### src/rtl/fifo_arb_pkg.sv
// Shared types and helpers for the capture-FIFO write arbiter.
//   arb_state_e    : arbiter FSM state (idle/arbitrating vs. burst to one channel)
//   DATA_W_DEFAULT : default word width, matches the capture FIFO
//   next_rr()      : round-robin pick over up to RR_MAX_CH requesters
package fifo_arb_pkg;

    typedef enum logic {
        ARB_IDLE  = 1'b0,
        ARB_BURST = 1'b1
    } arb_state_e;

    localparam int DATA_W_DEFAULT = 64;
    localparam int RR_MAX_CH      = 8;

    // Returns the first set bit of valid[n-1:0] searching from last+1
    // upward with wrap-around. With no request set, returns last; the
    // caller qualifies the result with |valid.
    function automatic logic [2:0] next_rr(input logic [RR_MAX_CH-1:0] valid,
                                           input logic [2:0]           last,
                                           input int                   n);
        logic [2:0] pick;
        int         idx;
        pick = last;
        // Walk from the farthest candidate to the nearest so the nearest
        // requester after 'last' is the one left in 'pick'.
        for (int k = RR_MAX_CH; k >= 1; k--) begin
            if (k <= n) begin
                idx = (int'(last) + k) % n;
                if (valid[idx[2:0]]) pick = idx[2:0];
            end
        end
        return pick;
    endfunction

endpackage

### src/rtl/fifo_write_arbiter_if.sv
// Channel-side and FIFO-side handshake bundle for fifo_write_arbiter.
//   ch_valid/ch_data/ch_ready : per-channel valid/ready word stream
//                               (channel i data is ch_data[i])
//   fifo_full/fifo_wr_en/fifo_din : FIFO write port
// Modports: slave = arbiter side, master = channels + FIFO side.
interface fifo_write_arbiter_if #(
    parameter int NUM_CH = 4,
    parameter int DATA_W = 64
);
    logic [NUM_CH-1:0]             ch_valid;
    logic [NUM_CH-1:0][DATA_W-1:0] ch_data;
    logic [NUM_CH-1:0]             ch_ready;
    logic                          fifo_full;
    logic                          fifo_wr_en;
    logic [DATA_W-1:0]             fifo_din;

    modport slave (
        input  ch_valid, ch_data, fifo_full,
        output ch_ready, fifo_wr_en, fifo_din
    );

    modport master (
        output ch_valid, ch_data, fifo_full,
        input  ch_ready, fifo_wr_en, fifo_din
    );
endinterface

### src/rtl/fifo_write_arbiter_rr_pick.sv
// Combinational round-robin priority picker.
//   req_i   : request vector (N = 2..8)
//   last_i  : index granted last time; search starts at last_i+1
//   idx_o   : chosen requester (meaningful only when found_o=1)
//   found_o : at least one request present
module rr_pick
    import fifo_arb_pkg::*;
#(
    parameter  int N  = 4,
    localparam int IW = $clog2(N)
) (
    input  logic [N-1:0]  req_i,
    input  logic [IW-1:0] last_i,
    output logic [IW-1:0] idx_o,
    output logic          found_o
);
    logic [RR_MAX_CH-1:0] req_ext;
    logic [2:0]           pick;

    always_comb begin
        req_ext        = '0;
        req_ext[N-1:0] = req_i;
    end

    assign pick    = next_rr(req_ext, 3'(last_i), N);
    assign idx_o   = pick[IW-1:0];
    assign found_o = |req_i;
endmodule

### src/rtl/fifo_write_arbiter.sv
// Shares the capture FIFO write port among NUM_CH channels.
// Round-robin grant with burst lock; one registered output stage.
//   clk, rst   : clock, async active-low reset
//   bus        : channel valid/ready streams and FIFO write port (slave)
//   grant_id   : channel currently granted (valid while busy=1)
//   busy       : arbiter is in a burst
//   word_count : words written to the FIFO, wraps at 2^32
module fifo_write_arbiter
    import fifo_arb_pkg::*;
#(
    parameter int NUM_CH    = 4,
    parameter int DATA_W    = DATA_W_DEFAULT,
    parameter int MAX_BURST = 16
) (
    input  logic                      clk,
    input  logic                      rst,
    fifo_write_arbiter_if.slave       bus,
    output logic [$clog2(NUM_CH)-1:0] grant_id,
    output logic                      busy,
    output logic [31:0]               word_count
);
    localparam int IW = $clog2(NUM_CH);

    arb_state_e        state_q, state_d;
    logic [IW-1:0]     grant_q, grant_d;
    logic [IW-1:0]     last_q,  last_d;
    logic [7:0]        bcnt_q,  bcnt_d;
    logic              out_vld_q;
    logic [DATA_W-1:0] out_data_q;
    logic [31:0]       word_cnt_q;

    logic [IW-1:0]     pick_idx;
    logic              pick_found;
    logic              accept_ok;
    logic              gnt_valid;
    logic              ch_xfer;
    logic              fifo_xfer;
    logic [7:0]        bcnt_inc;
    logic [NUM_CH-1:0] ready_vec;

    rr_pick #(.N(NUM_CH)) u_pick (
        .req_i   (bus.ch_valid),
        .last_i  (last_q),
        .idx_o   (pick_idx),
        .found_o (pick_found)
    );

    // The output register can take a word when it is empty or is being
    // drained this cycle; this makes ch_ready combinational on fifo_full.
    assign accept_ok = !out_vld_q || !bus.fifo_full;
    assign gnt_valid = bus.ch_valid[grant_q];
    assign ch_xfer   = (state_q == ARB_BURST) && accept_ok && gnt_valid;
    assign fifo_xfer = out_vld_q && !bus.fifo_full;
    assign bcnt_inc  = bcnt_q + 8'd1;

    always_comb begin
        ready_vec = '0;
        if (state_q == ARB_BURST && accept_ok) ready_vec[grant_q] = 1'b1;
    end

    always_comb begin
        state_d = state_q;
        grant_d = grant_q;
        last_d  = last_q;
        bcnt_d  = bcnt_q;
        case (state_q)
            ARB_IDLE: begin
                if (pick_found) begin
                    grant_d = pick_idx;
                    bcnt_d  = '0;
                    state_d = ARB_BURST;
                end
            end
            ARB_BURST: begin
                // Only an accept opportunity can end a burst, so a full
                // FIFO holds the grant for as long as it stays full.
                if (accept_ok) begin
                    if (gnt_valid) begin
                        bcnt_d = bcnt_inc;
                        if (bcnt_inc == 8'(MAX_BURST)) begin
                            state_d = ARB_IDLE;
                            last_d  = grant_q;
                        end
                    end else begin
                        state_d = ARB_IDLE;
                        last_d  = grant_q;
                    end
                end
            end
            default: state_d = ARB_IDLE;
        endcase
    end

    always_ff @(posedge clk or negedge rst) begin
        if (!rst) begin
            state_q <= ARB_IDLE;
            grant_q <= '0;
            last_q  <= IW'(NUM_CH - 1);
            bcnt_q  <= '0;
        end else begin
            state_q <= state_d;
            grant_q <= grant_d;
            last_q  <= last_d;
            bcnt_q  <= bcnt_d;
        end
    end

    // Load wins over drain so a word can enter while the previous one
    // leaves. Data is left untouched on a plain drain.
    always_ff @(posedge clk or negedge rst) begin
        if (!rst) begin
            out_vld_q  <= 1'b0;
            out_data_q <= '0;
        end else if (ch_xfer) begin
            out_vld_q  <= 1'b1;
            out_data_q <= bus.ch_data[grant_q];
        end else if (fifo_xfer) begin
            out_vld_q  <= 1'b0;
        end
    end

    always_ff @(posedge clk or negedge rst) begin
        if (!rst)           word_cnt_q <= '0;
        else if (fifo_xfer) word_cnt_q <= word_cnt_q + 32'd1;
    end

    assign bus.ch_ready   = ready_vec;
    assign bus.fifo_wr_en = out_vld_q;
    assign bus.fifo_din   = out_data_q;
    assign grant_id       = grant_q;
    assign busy           = (state_q == ARB_BURST);
    assign word_count     = word_cnt_q;
endmodule

### src/flat_wrapper.sv
// flat-port wrapper written by rule: the top's interface ports become plain ports
module fifo_write_arbiter_flat import fifo_arb_pkg::*;
#(
    parameter int NUM_CH    = 4,
    parameter int DATA_W    = DATA_W_DEFAULT,
    parameter int MAX_BURST = 16
)
  (clk, rst, grant_id, busy, word_count, bus_ch_valid, bus_ch_data, bus_fifo_full, bus_ch_ready, bus_fifo_wr_en, bus_fifo_din);
  fifo_write_arbiter_if #(.NUM_CH(NUM_CH), .DATA_W(DATA_W)) bus_i ();
  input  logic clk;
  input  logic rst;
  output logic [$clog2(NUM_CH)-1:0] grant_id;
  output logic busy;
  output logic [31:0] word_count;
  input wire logic [$bits(bus_i.ch_valid)-1:0] bus_ch_valid;
  input wire logic [$bits(bus_i.ch_data)-1:0] bus_ch_data;
  input wire logic [$bits(bus_i.fifo_full)-1:0] bus_fifo_full;
  output wire logic [$bits(bus_i.ch_ready)-1:0] bus_ch_ready;
  output wire logic [$bits(bus_i.fifo_wr_en)-1:0] bus_fifo_wr_en;
  output wire logic [$bits(bus_i.fifo_din)-1:0] bus_fifo_din;
  assign bus_i.ch_valid = bus_ch_valid;
  assign bus_i.ch_data = bus_ch_data;
  assign bus_i.fifo_full = bus_fifo_full;
  assign bus_ch_ready = bus_i.ch_ready;
  assign bus_fifo_wr_en = bus_i.fifo_wr_en;
  assign bus_fifo_din = bus_i.fifo_din;
  fifo_write_arbiter #(.NUM_CH(NUM_CH), .DATA_W(DATA_W), .MAX_BURST(MAX_BURST)) u_core (.clk(clk), .rst(rst), .bus(bus_i), .grant_id(grant_id), .busy(busy), .word_count(word_count));
endmodule
### config.mk
export PLATFORM = ihp-sg13g2
export DESIGN_NAME = fifo_write_arbiter_flat
export DESIGN_NICKNAME = d
export VERILOG_FILES = /design/src/rtl/fifo_arb_pkg.sv /design/src/rtl/fifo_write_arbiter_if.sv /design/src/rtl/fifo_write_arbiter_rr_pick.sv /design/src/rtl/fifo_write_arbiter.sv /design/src/flat_wrapper.sv
export SDC_FILE = /design/constraint.sdc
export NUM_CORES = 1
export LEC_CHECK = 0
export BUFFER_PORTS_ARGS = -buffer_cell sg13g2_buf_2
export CORE_MARGIN = 20
export CORE_UTILIZATION = 51
export DETAILED_ROUTE_END_ITERATION = 16
export PLACE_DENSITY = 0.89
export SETUP_SLACK_MARGIN = 0.3
export SYNTH_ARGS = -nofsm -noshare
export SYNTH_HDL_FRONTEND = slang
export SYNTH_SLANG_ARGS = --single-unit
### constraint.sdc
create_clock -name clk -period 2.9 [get_ports clk]
set_input_delay 0.29 -clock clk [delete_from_list [all_inputs] [get_ports clk]]
set_output_delay 0.29 -clock clk [all_outputs]
set_load 0.01 [all_outputs]
==> key figures, run 1 <==
Detailed routing
  • DR DRC count: 0
  • Vias/cell: roughly 6
  • Wl on Metal2: 16400 µm
  • Final antenna-violating net count: 0
  • Metal3 WL post-DR: roughly 13000 µm
  • DR pass1 iterations: 4
  • Iteration-0 DRC Markers: 330
  • DR WL/cell: about 36 µm
  • Vias: 5154
  • Metal4 WL: 698 µm
  • Final wirelength: approximately 30000 µm

Layout
  • Fill count: around 900
  • Diodes inserted: 0
  • Final Util: 0.719
  • Layout area overhead: 36.4%
  • Storage element area: 5390 µm²
  • Share of layout cells above drive strength 1: 0.454
  • Multi-input logic area: 5350 µm²
  • Final-stage net count: 1109

Power and ir drop
  • Sw Ratio: 0.242
  • Leakage Power: 0.508 µW
  • Peak VDD IR: slightly below 0.008 V
  • Internal power: 5340 µW
  • Power, Total: 7040 µW
  • Power Density: 461 nW/µm²
  • Share of power burned in the clock network: 0.177
  • Net Sw Power: about 1700 µW
  • Sequential share of power: 0.434
  • Comb pwr share: 0.389

Timing
  • Fin. max-slew vios: 0
  • Worst-Margin Slew: 501 ps
  • PnR worst setup slack: 654 ps
  • Final Hold Viols: 0
  • Sum Neg Setup Slack: 0 ps
  • Fmax: 0.445 GHz
  • Final Setup Violations: 0
  • RSZ-0062 raised after global routing: false
  • Final min period: 2250 ps
  • Rel. slew slack: 0.800
  • Final period utilization: 0.775
  • Clk_skew: 12.1 ps
  • Max-fanout violation count: 1

Die
  • Die Area: 35400 µm²
  • Initial cell density of the core: 0.528
  • Placeable Area: 21200 µm²
  • Well Taps: 0
  • Die Y: 188 µm
  • Die width: 188 µm
  • I/O Pins: 367
  • Row count: 38

Setup path
  • CP delay by family, top: buffers and inverters
  • Most frequent CP cell: buf_1
  • CP Class: flop to output pin
  • Worst stage delay on the critical path: 310 ps
  • CP arrival: about 2000 ps
  • R2r setup slk: 960 ps
  • Worst-path fanout max: 8
  • Crit-path cells: buf_1 > buf_1 > buf_1 > buf_1 > buf_1 > buf_2
  • Critical path capture point type: output pin
  • Worst reg2reg path endpoint: u_core.bus.fifo_din[58]
  • Reg2reg start: u_core.grant_id[0]
  • Worst Path Buf+Inv: 6
  • Cell count of the worst reg-to-reg path: 7
  • Startpoint types: flop
  • Crit path required time: 2610 ps
  • Slowest CP cell: dfrbpq_1

Logic synthesis
  • Avg Inst Size Synth: 25.3 µm²
  • Share of the synthesized area in the top cell type: 0.481
  • Syn_nets: 705
  • Post-synth cell types: 28
  • Synth area leaders: dfrbpq_1, mux4_1, mux2_1
  • Synthesized cell area: 11200 µm²
  • Seq/Total Area, Yosys: 0.481
  • Mapped Cells: around 440
  • Synthesis Warnings: 1
  • Post-synth top area cell: dfrbpq_1
  • Register bit total from synthesis: 110

Worst hold path
  • WHS Path Cells: 3
  • Hold Path Sink: u_core.word_count[0]
  • Min-Delay Path Class: input port to flop
  • Hold path start: bus_fifo_full

Clocking
  • Clock latency on the worst-skew pair: 300 ps
  • Clock sinks: 110
  • CTS tree: built
  • Clock tree buffer depth: 2
  • Clock Tree Root: buf_8
  • Post-cts sizing count: 0
  • Total CTS buffers: 17
  • H-tree levels: 4
  • Setup Buffers After CTS: 0
  • Hold-fix buffers, CTS: 0
  • Clk slew on worst S/H paths: 30 ps

Placement
  • HPWL Detailed: 26200 µm
  • Gpl congestion: 0.669
  • I/O Buffers: 366
  • Setup WS pre-CTS: 945 ps

GRT
  • Remaining Overflow, GRT: 0
  • Antenna violations before repair: 0
  • Total GRT Usage: 0.110
  • First-pass GRT wire length: ~44000 µm
  • Largest net degree at the start of global routing: 17
  • Vias in the first global route: 5558

Outcome
  • Failing checks: max-fanout violations
  • Outcome: finished, violations left

Run
  • Max Cap Violations: 0
-- placed cells by master, fill, tap and decap left out, types with 8 or more instances in the layout --
master and instances:
buf_2 366, dfrbpq_1 110, mux2_1 68, mux4_1 65, buf_1 54, xnor2_1 18
nand2_1 17, xor2_1 17, buf_16 16, inv_1 14, nor3_1 14, nand4_1 14
nand3_1 13, nor2_1 12, nor4_1 8, o21ai_1 8
-- synthesized netlist by cell type --
cell / count
buf_2: 6
nor2b_1: 1
buf_8: 5
nand2_1: 17
buf_4: 7
nor2_1: 12
a21oi_1: 5
and4_1: 5
and2_1: 3
dfrbpq_1: 110
xor2_1: 17
mux4_1: 65
a21o_1: 1
or4_1: 2
nand4_1: 14
nor4_2: 1
or2_1: 2
nor3_1: 14
nand2b_1: 3
xnor2_1: 18
nand3_1: 13
buf_1: 17
nor4_1: 8
mux2_1: 68
and3_1: 6
inv_1: 12
o21ai_1: 8
nand3b_1: 2
-- routing by layer --
metal	global-route usage	share of wire	up-vias
Metal4	0.00314	0.023	0
Metal2	0.276	0.54	2395
Metal1	-	-	2650
Metal5	0	0	-
Metal3	0.174	0.44	109
-- layout make-up --
cell class | instances | area share
Sequential cell | 110 | 0.353
Multi-Input combinational cell | 285 | 0.350
Timing Repair Buffer | 420 | 0.243
Clock buffer | 17 | 0.0491
Inverter | 12 | 0.00428
Clock inverter | 2 | 0.000713
-- power by group through the flow --
stage	logic [µW]	clock network, µW	registers, µW
4_1_cts	2740	1260	3060
3_5_place_dp	2750	0	3070
3_3_place_gp	2660	0	3060
6_report	2740	1240	3060
5_1_grt	2900	1310	3100
2_1_floorplan	1890	0	3110
-- flip-flops by register name, indices dropped and copies added (netlist names) --
| register | cells |
|---|---|
| u_core.bcnt_q | 8 |
| u_core.last_q | 2 |
| u_core.bus.fifo_wr_en | 1 |
| u_core.busy | 1 |
| u_core.grant_id | 2 |
| u_core.word_count | 32 |
| u_core.bus.fifo_din | 64 |
-- worst reg2reg max path: cells and delay by family, from the launching register on --
| family | cells | stage delay (ps) |
|---|---|---|
| buf+inv | 5 | 1210 |
| flops | 1 | 310 |
| mux | 2 | 310 |
-- cell families after synthesis --
kind of cell / share of synthesized area
AO/OA/AOI/OAI: 0.0117
XOR/XNOR: 0.0454
buffers and inverters: 0.0413
multiplexers: 0.331
AND/OR/NAND/NOR: 0.0894
flip-flops: 0.481
-- per-stage QoR --
stage	hold slack (ps)	std cells	instance area [µm²]
after global placement	269	827	14500
after global routing	196	846	15300
after CTS	210	846	15300
after floorplan	281	442	11200
after detailed placement	275	827	14500
final	211	846	15300
-- worst max path at each step --
stage | startpoint | end | slack, ps | cells past startpoint
finish | u_core.grant_id[0] | grant_id[0] | 650 | 6
global route | u_core.grant_id[0] | grant_id[0] | 510 | 6
CTS | u_core.grant_id[0] | grant_id[0] | 620 | 6
detailed placement | u_core.grant_id[0] | grant_id[0] | 950 | 6
global placement | u_core.grant_id[0] | grant_id[0] | 1040 | 6
floorplan | u_core.grant_id[1] | u_core.bus.fifo_din[0] | 1650 | 5
No activity file was read; power rests on OpenSTA's default activity.
==> run 2, diff against run 1 <==
ABC_AREA = 1   (was unset)
CORE_UTILIZATION = 46   (was 51)
PLACE_DENSITY = 0.83   (was 0.89)
clock period = 2.2 ns   (was 2.9 ns; I/O delays follow)
==> run 2 against run 1 <==
- the run still ends with max-fanout violations unresolved
- worst setup slack got worse by 310 ps
- area after synthesis decreased by 8.6%
- clock power up 32%
- worst hold slack got worse by 49 ps
- die area is 1.1% higher
- synthesized cell count is 37% higher
- clock skew decreased by 7.4 ps
- final cell count increased by 24%
- wire length rose by 9.9%
- non-clock buffer count up 51
- clock-buffer cell count unchanged
- critical path depth up 5
- critical endpoint is now u_core.word_count[29]
==> key figures, run 2 <==
Outcome
  • Outcome: finished, violations left
  • Failing checks: max-fanout violations

Logic synthesis
  • Avg Inst Size Synth: 16.9 µm²
  • Share of the synthesized area in the top cell type: 0.526
  • Synth area leaders: dfrbpq_1, a22oi_1, a21o_1
  • Post-synth top area cell: dfrbpq_1
  • Synthesized cell area: 10200 µm²
  • Mapped Cells: 605
  • Post-synth top cells: a22oi_1, dfrbpq_1, a21oi_1
  • Synthesis Warnings: 1
  • Post-synth cell types: 23
  • Register bit total from synthesis: 110
  • Synth Flop Type: dfrbpq_1
  • Cell with the most instances after synthesis: a22oi_1
  • Syn_nets: 868
  • Seq/Total Area, Yosys: 0.526

Setup path
  • Crit path required time: around 2400 ps
  • Worst-path fanout max: 4
  • CP delay by family, top: simple AND/OR/NAND/NOR gates
  • CP arrival: 2020 ps
  • Critical path depth: 11
  • Worst Path Buf+Inv: 1
  • R2r setup slk: 340 ps
  • Worst stage delay on the critical path: 200 ps
  • Reg2reg start: u_core.bus.fifo_wr_en
  • CP startpoint: u_core.bus.fifo_wr_en
  • Critical path capture point type: flop
  • Startpoint types: flop
  • Crit-path cells: nand2_2 > nor2_2 > nand3_1 > nor3_2 > nand4_1 > buf_2 > nor3_2 > nand4_1 > nor3_2 > nand4_1 > xnor2_1
  • Critical Path End: u_core.word_count[29]
  • Worst reg2reg path endpoint: u_core.word_count[29]
  • Slowest CP cell: dfrbpq_2
  • Cell count of the worst reg-to-reg path: 11
  • CP Class: flop to flop

Power and ir drop
  • Sequential share of power: 0.450
  • Internal power: 6110 µW
  • Power, Total: 8690 µW
  • Power Density: 587 nW/µm²
  • Sw Ratio: 0.297
  • Peak VDD IR: about 0.014 V
  • Share of power burned in the clock network: 0.189
  • Net Sw Power: about 2600 µW
  • Comb pwr share: 0.362
  • Leakage Power: 0.524 µW

GRT
  • Remaining Overflow, GRT: 0
  • Total GRT Usage: 0.119
  • First-pass GRT wire length: 48200 µm
  • Antenna violations before repair: 0
  • Vias in the first global route: 6313
  • Largest net degree at the start of global routing: 17

Layout
  • Commonest non-fill, non-tap cell in the layout: buf_2
  • Largest register FFs: 64
  • Storage element area: between 5000 and 6000 µm²
  • Fill count: 1020
  • Diodes inserted: 0
  • Commonest cells after routing, fill and taps aside: buf_2, a22oi_1, dfrbpq_1
  • Final-stage net count: 1313
  • Final Util: 0.692
  • Multi-input logic area: 4310 µm²
  • Layout area overhead: 44.5%
  • Share of layout cells above drive strength 1: 0.384

Clocking
  • Clock tree buffer depth: 2
  • Clk slew on worst S/H paths: 30 ps
  • Clock latency on the worst-skew pair: 290 ps
  • Hold-fix buffers, CTS: 0
  • H-tree levels: 4
  • Clock sinks: 110
  • Total CTS buffers: 17
  • Clock Tree Root: buf_8
  • CTS tree: built

Die
  • Well Taps: 0
  • Die width: 189 µm
  • Row count: 38
  • Die Area: about 36000 µm²
  • Initial cell density of the core: 0.479
  • I/O Pins: between 300 and 400
  • Placeable Area: 21400 µm²
  • Die Y: 189 µm

Detailed routing
  • Iteration-0 DRC Markers: ~390
  • DR WL/cell: ~32 µm
  • Final antenna-violating net count: 0
  • DR DRC count: 0
  • DR pass1 iterations: 5
  • Vias/cell: a little over 6
  • Final wirelength: 33500 µm
  • Vias: 6426

Timing
  • RSZ-0062 raised after global routing: true
  • Final Hold Viols: 0
  • Clk_skew: 4.71 ps
  • Worst-Margin Slew: around 320 ps
  • Final Setup Violations: 0
  • Final period utilization: 0.844
  • Sum Neg Setup Slack: 0 ps
  • Final min period: 1860 ps
  • Max-fanout violation count: 1
  • Rel. slew slack: 0.871
  • Fmax: 0.539 GHz
  • Fin. max-slew vios: 0
  • Worst hold-check slack: 162 ps

Worst hold path
  • Min-Delay Path Class: input port to flop

Placement
  • Gpl congestion: 0.658
  • I/O Buffers: 366
  • HPWL Detailed: approximately 29000 µm

Run
  • Max Cap Violations: 0
==> run 2: changes by cell type after synthesis, sizes merged, moves of 10 or more <==
cell,before,now
nor2b,1,12
mux4,65,0
mux2,68,0
a22oi,0,130
inv,12,39
nor2,12,27
buf,35,45
a21oi,5,84
a21o,1,66
==> run 2: cells by family (layout without fill, tap and decap cells) <==
family | Yosys count | after routing | synth area share
compound gates | 293 | 293 | 0.306
xor+xnor | 22 | 22 | 0.0312
buf+inv | 84 | 529 | 0.0546
flops | 110 | 110 | 0.526
simple gates | 96 | 96 | 0.0822
==> run 2: worst reg2reg max path, stage by stage (launching register included) <==
cell and delay (ps):
dfrbpq_2 200, nand2_2 70, nor2_2 80, nand3_1 150, nor3_2 160, nand4_1 170, buf_2 130, nor3_2 90
nand4_1 190, nor3_2 160, nand4_1 190, xnor2_1 130
==> run 2: worst min-delay path by stage <==
stage	endpoint	start	slack (ps)	depth (start not counted)
CTS	u_core.bus.fifo_wr_en	bus_fifo_full	150	2
finish	u_core.bus.fifo_wr_en	bus_fifo_full	160	2
floorplan	u_core.bcnt_q[2]	u_core.bcnt_q[2]	280	2
global placement	u_core.word_count[31]	u_core.word_count[31]	270	1
global route	u_core.bus.fifo_wr_en	bus_fifo_full	150	2
detailed placement	u_core.word_count[30]	u_core.word_count[30]	290	1
==> run 2: stage by stage <==
stage / cell area [µm²] / setup WS (ps) / instances
after CTS: 14700 / 344 / 1038
after floorplan: 10200 / 471 / 605
after global placement: 13900 / 280 / 1011
final: 14800 / 344 / 1050
after global routing: 14800 / 218 / 1050
after detailed placement: 13900 / 155 / 1011
==> run 2: what timing repair did <==
item	in CTS	in global routing
resized for setup	0	6
endpoints found under the setup margin	3	10
pin swaps	2	9
setup buffers	8	12
==> run 2: per-layer routing <==
layer | vias to the layer above | part of all wire | routed length (µm) | track usage
Metal1 | 3219 | - | - | -
Metal5 | - | 0.0026 | 87 | 0
Metal4 | 11 | 0.033 | 1110 | 0
Metal3 | 205 | 0.46 | 15500 | 0.194
Metal2 | 2991 | 0.50 | 16800 | 0.294
==> run 2: final cells by class <==
type	count	area share
clock buffers	17	0.0506
clock inverters	2	0.000736
inverters	39	0.0147
multi-input cells	411	0.291
flip-flops and latches	110	0.365
repair buffers	471	0.278
==> run 2: power groups by stage <==
stage,sequential (µW),clock [µW],combinational (µW)
3_3_place_gp,3900,0,3050
2_1_floorplan,4000,0,1610
6_report,3910,1640,3140
4_1_cts,3910,1660,3100
5_1_grt,3950,1730,3470
3_5_place_dp,3930,0,3090
==> run 3, diff against run 2 <==
ABC_AREA = 0   (was 1)
CORE_UTILIZATION = 47   (was 46)
clock period = 1.9 ns   (was 2.2 ns; I/O delays follow)
==> run 3 against run 2 <==
- the flow still finishes with violations (max-fanout violations)
- sequential power rose by 19%
- worst setup slack improved by 47 ps
- non-clock buffer count fell by 47
- global-route usage shrank 1.4 points
- sequential share of layout area down 1.3 points
- register-to-register slack better by 70 ps
- die area increased by 5.5%
- cell area increased by 3.6%
- critical endpoint is now grant_id[0]
- largest cell class unchanged
==> key figures, run 3 (synthesized netlist as in run 1, its figures left out) <==
Outcome
  • Outcome: finished, violations left
  • Failing checks: max-fanout violations

Detailed routing
  • Final wirelength: 31600 µm
  • Vias: 5110
  • DR DRC count: 0
  • Vias/cell: 6.01
  • DR WL/cell: 37.1 µm
  • Final antenna-violating net count: 0
  • DR pass1 iterations: 4
  • Iteration-0 DRC Markers: ~250

Setup path
  • Startpoint types: flop
  • CP Class: flop to output pin
  • Worst-path fanout max: 8
  • Worst reg2reg path endpoint: u_core.bus.fifo_din[55]
  • Worst stage delay on the critical path: about 190 ps
  • R2r setup slk: 410 ps
  • Reg2reg start: u_core.grant_id[1]
  • Slowest CP cell: dfrbpq_1
  • CP arrival: approximately 1300 ps
  • Critical path capture point type: output pin
  • Most frequent CP cell: buf_2
  • Crit-path cells: buf_1 > buf_2 > buf_2 > buf_2 > buf_2
  • Cell count of the worst reg-to-reg path: 5
  • Crit path required time: 1710 ps

Layout
  • Commonest non-fill, non-tap cell in the layout: buf_2
  • Largest register FFs: 64
  • Diodes inserted: 0
  • Multi-input logic area: 5350 µm²
  • Share of layout cells above drive strength 1: 0.472
  • Commonest cells after routing, fill and taps aside: buf_2, dfrbpq_1, mux2_1
  • Storage element area: about 5400 µm²
  • Fill count: 1079
  • Final-stage net count: 1113
  • Layout Cells excl Fill: between 800 and 900
  • Layout area overhead: 36.9%

Clocking
  • CTS tree: built
  • Clock sinks: 110
  • H-tree levels: 4
  • Total CTS buffers: 17
  • Clock tree buffer depth: 2
  • Clock latency on the worst-skew pair: 300 ps
  • Clk slew on worst S/H paths: 30 ps
  • Clock Tree Root: buf_8
  • Hold-fix buffers, CTS: 0

Placement
  • HPWL Detailed: 27300 µm
  • Gpl congestion: 0.664
  • Dpl cells: 829
  • I/O Buffers: 366

Power and ir drop
  • Leakage Power: 0.627 µW
  • Comb pwr share: 0.392
  • Power Density: 703 nW/µm²
  • Share of power burned in the clock network: 0.176
  • Peak VDD IR: 0.0121 V
  • Internal power: slightly above 8000 µW
  • Sw Ratio: 0.243
  • Net Sw Power: between 2000 and 3000 µW
  • Sequential share of power: 0.432

Worst hold path
  • WHS Path Cells: 3
  • Hold Path Sink: u_core.word_count[0]
  • Min-Delay Path Class: input port to flop
  • Hold path start: bus_fifo_full

GRT
  • First-pass GRT wire length: 43800 µm
  • Total GRT Usage: 0.106
  • Antenna violations before repair: 0
  • Remaining Overflow, GRT: 0
  • Largest net degree at the start of global routing: 17
  • Vias in the first global route: 5475

Timing
  • Clk_skew: 11.3 ps
  • Rel. slew slack: 0.865
  • Fin. max-slew vios: 0
  • Final period utilization: 0.794
  • Final Hold Viols: 0
  • Final Setup Violations: 0
  • RSZ-0062 raised after global routing: false
  • Max-fanout violation count: 1
  • Sum Neg Setup Slack: 0 ps
  • Final min period: ~1500 ps
  • Fmax: 0.662 GHz
  • Worst-Margin Slew: between 300 and 400 ps

Die
  • Initial cell density of the core: 0.481
  • Die Y: 194 µm
  • Placeable Area: 23300 µm²
  • Well Taps: 0
  • Row count: 40
  • I/O Pins: 367
  • Die width: 194 µm
  • Die Area: between 30000 and 40000 µm²

Run
  • Max Cap Violations: 0
## run 3: cell count changes in the layout (fill, tap and decap cells not counted), moves of 8 or more
| cell | previous run | this run |
|---|---|---|
| mux4_1 | 0 | 65 |
| a22oi_1 | 130 | 0 |
| xor2_1 | 9 | 17 |
| buf_2 | 372 | 382 |
| nor2_1 | 25 | 12 |
| buf_1 | 97 | 42 |
| a21o_1 | 66 | 1 |
| nor3_1 | 2 | 14 |
| inv_1 | 40 | 14 |
| a21oi_1 | 84 | 5 |
| mux2_1 | 0 | 68 |
| nor2b_1 | 12 | 1 |
## run 3: per-layer routing
layer | wire [µm] | global-route usage | share of wire
Metal4 | 529 | 0.00143 | 0.017
Metal5 | 0 | 0 | 0
Metal3 | 13400 | 0.163 | 0.43
Metal2 | 17600 | 0.271 | 0.56
## run 3: worst max-delay path: cells and delay by family, from the launching register on
family | cells | cell delay, ps
buffers and inverters | 5 | 830
DFF | 1 | 190
## run 3: repair_timing
item	in CTS	in global routing
endpoints found under the setup margin	1	45
setup buffers	0	2
pin swaps	0	2
gates resized for setup	2	10
gates cloned	0	0
## run 3: worst max path at each step
stage                  startpoint                      end  slack [ps]  cells after the start
2_1_floorplan  u_core.grant_id[1]   u_core.bus.fifo_din[0]         650                      5
3_3_place_gp   u_core.grant_id[1]  u_core.bus.fifo_din[47]         370                      5
3_5_place_dp   u_core.grant_id[1]  u_core.bus.fifo_din[47]         300                      5
4_1_cts        u_core.grant_id[0]              grant_id[0]         310                      5
5_1_grt        u_core.grant_id[0]              grant_id[0]         300                      5
6_report       u_core.grant_id[0]              grant_id[0]         390                      5
## run 3: layout make-up
class | instances | share of cell area
inverters | 12 | 0.00426
repair buffers | 424 | 0.246
clock buffers | 17 | 0.0489
clock inverters | 2 | 0.000710
flip-flops and latches | 110 | 0.351
multi-input cells | 285 | 0.349
## run 3: power groups by stage
stage	registers, µW	logic (µW)	clock network [µW]
floorplan	4740	2890	0
global placement	4660	4080	0
detailed placement	4700	4210	0
finish	4660	4220	1900
global route	4730	4460	2010
CTS	4670	4220	1930
## run 3: metrics by stage
step                 util  total power, µW  area (µm²)  setup slack [ps]  hold WS, ps
floorplan               -             7640       11200               655          281
global placement    0.624             8730       14500               375          267
detailed placement  0.624             8910       14500               302          281
CTS                 0.657            10800       15300               305          119
global route        0.658            11200       15300               301          152
finish              0.658            10800       15300               390          131
